`src/rtl/regbus_initiator.sv`:
```
// Host-side initiator for the 3-bit-address write/read method interface.
// Accepts one command at a time, issues one method call, and returns a response.
module regbus_initiator #(
  parameter int unsigned TIMEOUT = 16,
  parameter int unsigned CNT_W   = 16
) (
  input  logic       CLK,
  input  logic       RST,
  input  logic       cmd_valid,
  output logic       cmd_ready,
  input  logic       cmd_write,
  input  logic [2:0] cmd_address,
  input  logic       cmd_data,
  output logic       rsp_valid,
  input  logic       rsp_ready,
  output logic       rsp_data,
  output logic       rsp_error,
  output logic       rsp_write,
  output logic [2:0] write_address,
  output logic       write_data,
  output logic       write_en,
  input  logic       write_rdy,
  output logic [2:0] read_address,
  output logic       read_en,
  input  logic       read_data,
  input  logic       read_rdy,
  output logic       busy
);

  typedef enum logic [1:0] {IDLE, WRITE, READ, RESP} state_t;

  state_t           state_q, state_d;
  logic [CNT_W-1:0] cnt_q, cnt_d;
  logic [2:0]       addr_q, addr_d;
  logic             data_q, data_d;
  logic             rsp_data_q, rsp_data_d;
  logic             rsp_error_q, rsp_error_d;
  logic             rsp_write_q, rsp_write_d;
  logic             limit_hit;

  // A zero TIMEOUT never reaches the limit, so the command waits indefinitely.
  assign limit_hit = (TIMEOUT != 0) && (cnt_q == CNT_W'(TIMEOUT - 1));

  always_comb begin
    state_d     = state_q;
    cnt_d       = cnt_q;
    addr_d      = addr_q;
    data_d      = data_q;
    rsp_data_d  = rsp_data_q;
    rsp_error_d = rsp_error_q;
    rsp_write_d = rsp_write_q;
    case (state_q)
      IDLE: begin
        if (cmd_valid) begin
          addr_d  = cmd_address;
          data_d  = cmd_data;
          cnt_d   = '0;
          state_d = cmd_write ? WRITE : READ;
        end
      end
      WRITE: begin
        if (write_rdy || limit_hit) begin
          state_d     = RESP;
          rsp_data_d  = 1'b0;
          rsp_error_d = !write_rdy;
          rsp_write_d = 1'b1;
        end else begin
          cnt_d = cnt_q + 1'b1;
        end
      end
      READ: begin
        if (read_rdy || limit_hit) begin
          state_d     = RESP;
          rsp_data_d  = read_rdy ? read_data : 1'b0;
          rsp_error_d = !read_rdy;
          rsp_write_d = 1'b0;
        end else begin
          cnt_d = cnt_q + 1'b1;
        end
      end
      RESP: begin
        if (rsp_ready) begin
          state_d = IDLE;
        end
      end
      default: state_d = IDLE;
    endcase
  end

  always_ff @(posedge CLK) begin
    if (RST) begin
      state_q     <= IDLE;
      cnt_q       <= '0;
      addr_q      <= '0;
      data_q      <= 1'b0;
      rsp_data_q  <= 1'b0;
      rsp_error_q <= 1'b0;
      rsp_write_q <= 1'b0;
    end else begin
      state_q     <= state_d;
      cnt_q       <= cnt_d;
      addr_q      <= addr_d;
      data_q      <= data_d;
      rsp_data_q  <= rsp_data_d;
      rsp_error_q <= rsp_error_d;
      rsp_write_q <= rsp_write_d;
    end
  end

  // Enables follow rdy directly but are masked by reset so nothing fires mid-reset.
  assign write_en      = (state_q == WRITE) && write_rdy && !RST;
  assign read_en       = (state_q == READ) && read_rdy && !RST;
  assign cmd_ready     = (state_q == IDLE) && !RST;
  assign busy          = (state_q != IDLE);
  assign rsp_valid     = (state_q == RESP);
  assign rsp_data      = rsp_data_q;
  assign rsp_error     = rsp_error_q;
  assign rsp_write     = rsp_write_q;
  assign write_address = addr_q;
  assign write_data    = data_q;
  assign read_address  = addr_q;

endmodule

```
`config.mk`:
```
export PLATFORM = asap7
export DESIGN_NAME = regbus_initiator
export DESIGN_NICKNAME = d
export VERILOG_FILES = /design/src/rtl/regbus_initiator.sv
export SDC_FILE = /design/constraint.sdc
export NUM_CORES = 1
export LEC_CHECK = 0
export BUFFER_PORTS_ARGS = -buffer_cell BUFx2_ASAP7_75t_R
export CORE_MARGIN = 1.5
export CORE_UTILIZATION = 40
export CORNER = TC
export DETAILED_ROUTE_END_ITERATION = 6
export PLACE_DENSITY = 0.72
export SLEW_MARGIN = 20
export SYNTH_ARGS = -nofsm -noshare
export SYNTH_HDL_FRONTEND = slang
export SYNTH_SLANG_ARGS = --single-unit
```
`constraint.sdc`:
```
# times in ps, capacitances in fF
create_clock -name CLK -period 970 [get_ports CLK]
set_clock_uncertainty 10 [all_clocks]
set_input_delay 0 -clock CLK [delete_from_list [all_inputs] [get_ports CLK]]
set_output_delay 0 -clock CLK [all_outputs]
set_load 3 [all_outputs]
```
* After elaboration in Yosys (flattened, before gate mapping)
Index checks and enable logic that the tools add are counted.
** Word-level totals
- Bits in read-only memories :: 0
- Bits in writable memories :: 0
- Memories kept :: 0
- Latch bits :: 0
- Flip-flop bits (word level) :: 25
- Input port bits :: 12
** Cells by class
- Bitwise operators :: 0
- $lt $le $gt $ge :: 0
- Divide/modulo/power cells :: 0
- Mux-type cells :: 20
- Shifts and indexed selects :: 0
- Add/subtract/negate cells :: 1
- Reduce and logical (&&, ||, !) cells :: 18
- Equality and inequality tests :: 10
- $mul :: 0
** Operators with widths (count)
- 16-bit two-way mux :: 3
- 16-bit case mux with 3 select lines :: 1
- 16-bit by 1-bit adder with 16-bit output (second input constant) :: 1
- 16-bit by 4-bit equality test with 1-bit output (second input constant) :: 1
- 2-bit two-way mux :: 5
- 2-bit != test (second input constant) :: 5
- 2-bit case mux with 4 select lines :: 1
- 4-bit AND reduction :: 2
- 1-bit two-way mux :: 7
- 1-bit case mux with 2 select lines :: 3
- 1-bit logical AND :: 5
- 2-bit equality test (second input constant) :: 2
- 2-bit nonzero test :: 2
- 1-bit logical NOT :: 3
- 3-bit AND reduction :: 1
- 3-bit nonzero test :: 1
- 2-bit by 1-bit equality test with 1-bit output (second input constant) :: 1
- 2-bit logical NOT :: 1
- 1-bit logical OR :: 2
- 2-bit by 1-bit != test with 1-bit output (second input constant) :: 1
- 2-bit AND reduction :: 1

* Longest topological paths before layout
- Depth after elaboration :: 4
- Mapped depth :: 8
- Gate-level depth less buffers :: 6

* Least setup slack after synthesis
OpenSTA, ideal clock, no wires.
- Path type :: register to register
- Start :: register cnt_q[1]
- End :: register cnt_q[15]
- Data arrival time :: 301.3 ps
- Path buffers :: 1
- Clock period less this slack :: 329.5 ps
- Cell stages (with the launch flop) :: 8
- Data required time :: 941.7 ps
- Path slack :: 640.5 ps
- Setup time :: 18.3 ps
- Cell sequence :: DFFHQNx1 BUFx6f OR5x1 OR5x1 OR3x1 OR2x2 OAI21x1 OA21x2
** Between the ends
- Cells in the longest elaborated chain, start to end :: 4
** Ends and longest elaborated chain
- start: declaration :: line 33 : logic [CNT_W-1:0] cnt_q, cnt_d;
- start signal: assignment :: line 101 : cnt_q <= cnt_d;
- branches (longest 4 deep; another with 16-bit by 1-bit adder with 16-bit output)
Parallel ways; which one is timed is not known. The select of a mux whose other input is x is not followed.
A chain may end at the register's enable or synchronous reset.

* Worst setup path in the final report
- Start :: register cnt_q[0]
- End :: register cnt_q[15]
The elaborated chain is that of the path after synthesis.

==> metrics.md <==
| Metric | Value |
|---|---|
| Crit-path leading delay family | simple AND/OR/NAND/NOR gates |
| Root Buffer | BUFx2 |
| Overflow after GRT | 0 |
| Ratio of cells with drive above 1 in the final layout | a little over two fifths |
| # diodes | 0 |
| Hold WS | approximately 12 ps |
| Pleak | 22.93 nW |
| Clock transition at path regs | 45 ps |
| Die width | 10.27 µm |
| Slew headroom | 62.70% |
| Peak VDD IR | roughly 1.3 mV |
| Synthesized flop and latch total | 25 |
| Max-cap violations | 0 |
| P_int | 0.07871 mW |
| Min-delay worst type | in2reg |
| H-tree depth | 1 |
| Inserted Clock Buffers | 3 |
| Final period utilization | 36.41% |
| Cts repair resizes | 0 |
| Reg-to-Reg Start | cnt_q[0] |
| Worst stage delay on the critical path | 84 ps |
| Hpwl dp | 293.3 µm |
| Max clock buf depth | 2 |
| Sink of the worst hold path | rsp_error |
| Sequence of cells on the critical path | OR5x1 > OR5x1 > OR3x1 > OR2x2 > OAI21x1 > OA21x2 |
| Largest net degree at the start of global routing | 15 |
| # fillers | 266 |
| Post-synthesis cell count | 175 |
| Final setup viols | 0 |
| Synth top area share | between 30% and 40% |
| Die area | 105.4 µm² |
| Final ANT Viol Nets | 0 |
| CP max-delay cell | DFFHQNx1 |
| Net Sw Frac | 39.61% |
| Clock group share of total power | 12.9% |
| Routed len/inst | 1.516 µm |
| Max-slew violations | 0 |
| Number of library cell types mapped by synthesis | 25 |
| Mapped Nets | 187 |
| Final net count | 234 |
| Hold_sp | write_rdy |
| Crit path buf inv count | 0 |
| Post-CTS Setup Bufs | 0 |
| Detailed-route DRC error count | 0 |
| Top_reg_cell synth | DFFHQNx1 |
| Routed wire length | ~410 µm |
| Overall Power | 0.1304 mW |
| Status | completed |
| Critical path class | reg2reg |
| Comb pwr share | between 50% and 60% |
| Most frequent cells in the layout | BUFx2 (58), DFFHQNx1 (25), AO21x1 (24), INVx1 (19), OA21x2 (12) |
| Area of placed instances | 23.47 µm² |
| Min Tclk post-route | 353.1 ps |
| PwrDens | ~5000 mW/mm² |
| Worst Setup End Kind | flop |
| Vias per cell | between 6 and 7 |
| Hold path depth | 6 |
| Synth Cell Area | roughly 21 µm² |
| Post-synthesis area per instance | 0.1207 µm² |
| GP Congestion | 0.5272 |
| Synth Warn # | 1 |
| Setup ws final | approximately 620 ps |
| Startpoint class of the critical path | flop |
| Worst slew pin tran | 119.4 ps |
| IO Port Bufs | 26 |
| CP arrival | 383 ps |
| Sum Neg Setup Slack | 0 ps |
| Die H | 10.27 µm |
| Data required time at the worst endpoint | 1000 ps |
| Syn-to-layout area delta | 23.12% |
| Setup WS pre-CTS | 621.0 ps |
| Via count | 1713 |
| Peak Freq | around 2800 MHz |
| Reg2reg end | cnt_q[15] |
| Reg power frac | roughly 36% |
| Top Ports | 27 |
| Most common cell after layout, fill and taps aside | BUFx2 |
| Register-to-Register Path Depth | 6 |
| Vias in the first global route | 1623 |
| Final instance area | roughly 26 µm² |
| Dominant cell type by area after synthesis | DFFHQNx1 |
| R2R setup slack | 617 ps |
| Final-report hold violation count | 0 |
| Initial DRC Count | 41 |
| TritonCTS clock tree | done |
| Most frequent CP cell | OR5x1 |
| Asr flop ratio synth | 0% |
| RSZ-0062 raised after global routing | no |
| Crit-path max FO | 8 |
| Sw Pwr | 0.05165 mW |
| Multi-input logic area | 11.94 µm² |
| Post-synthesis sequential area ratio | around 35% |
| GRT Total Usage | 4.961% |
| Initial Util | 41.59% |
| CORE AREA | 50.80 µm² |
| Cell Rows | 26 |
| DRT Pass-1 Iters | 2 |
| Sink Count | 25 |
| Synth area leaders | DFFHQNx1 (35%), AO21x1 (9.9%), OAI21x1 (6.1%), OA21x2 (5.8%), AND2x2 (4.1%) |
| Clock Latency Late Sink | 52 ps |
| Global-route wire length before repair | 727 µm |
| Reg area | 7.290 µm² |
| Post-CTS Hold Fix Bufs | 29 |
cells by family (layout without fill, tap and decap cells):
group | after synthesis | after routing | share of synthesized area, %
flops | 25 | 25 | 34.51
xor+xnor | 1 | 1 | 0.7591
simple gates | 53 | 53 | 23.46
buf+inv | 32 | 78 | 8.972
compound gates | 64 | 64 | 32.30
synth_stat cells, drive strengths merged, types with 2 or more instances:
cell type,number
AND2,10
AND3,5
AND4,5
AO21,24
AO32,2
AOI21,4
AOI211,3
BUF,13
DFFHQN,25
INV,19
NAND2,5
NOR2,7
NOR3,2
OA21,12
OA211,6
OAI21,11
OR2,4
OR3,10
OR4,3
OR5,2
worst max-delay path by stage:
stage                   from   endpoint  cells after the start
finish              cnt_q[0]  cnt_q[15]                      6
global route        cnt_q[0]  cnt_q[15]                      6
CTS                 cnt_q[0]  cnt_q[15]                      6
detailed placement  cnt_q[0]  cnt_q[15]                      6
global placement    cnt_q[0]  cnt_q[15]                      6
floorplan           cnt_q[1]  cnt_q[15]                      7
per-layer routing:
layer	routed length (µm)	GRT usage (%)
M2	189	11.95
M3	188	9.740
M4	28	1.190
M5	8	1.038
M6	0	0
M7	0	0
registers in the layout, indices dropped and copies added (netlist names):
| name | cells |
|---|---|
| read_address | 3 |
| cnt_q | 16 |
| rsp_write | 1 |
| state_q | 2 |
| rsp_error | 1 |
| write_data | 1 |
| rsp_data | 1 |
power by group through the flow:
stage                     Clock [mW]  Combinational, mW  Sequential [mW]
after floorplan                    0             0.0597           0.0434
after global placement             0             0.0614           0.0477
after detailed placement           0             0.0616           0.0479
after CTS                     0.0172             0.0671           0.0463
after global routing          0.0184             0.0704           0.0468
final                         0.0168             0.0673           0.0463
area by class of cell:
type,count,area share [%]
flip-flops and latches,25,28.03
well taps,52,5.830
multi-input cells,118,45.91
repair buffers,55,15.41
inverters,19,3.195
clock buffers,4,1.626
metrics by stage:
step | std cells | util [%]
2_1_floorplan | 175 | -
3_3_place_gp | 240 | 46.21
3_5_place_dp | 240 | 46.21
4_1_cts | 273 | 51.21
5_1_grt | 273 | 51.21
6_report | 273 | 51.21
worst register-to-register path: stages, from the launching register on:
cell	delay [ps]
DFFHQNx1	84
OR5x1	70
OR5x1	66
OR3x1	45
OR2x2	31
OAI21x1	12
OA21x2	25
No activity file was read; power rests on OpenSTA's default activity.
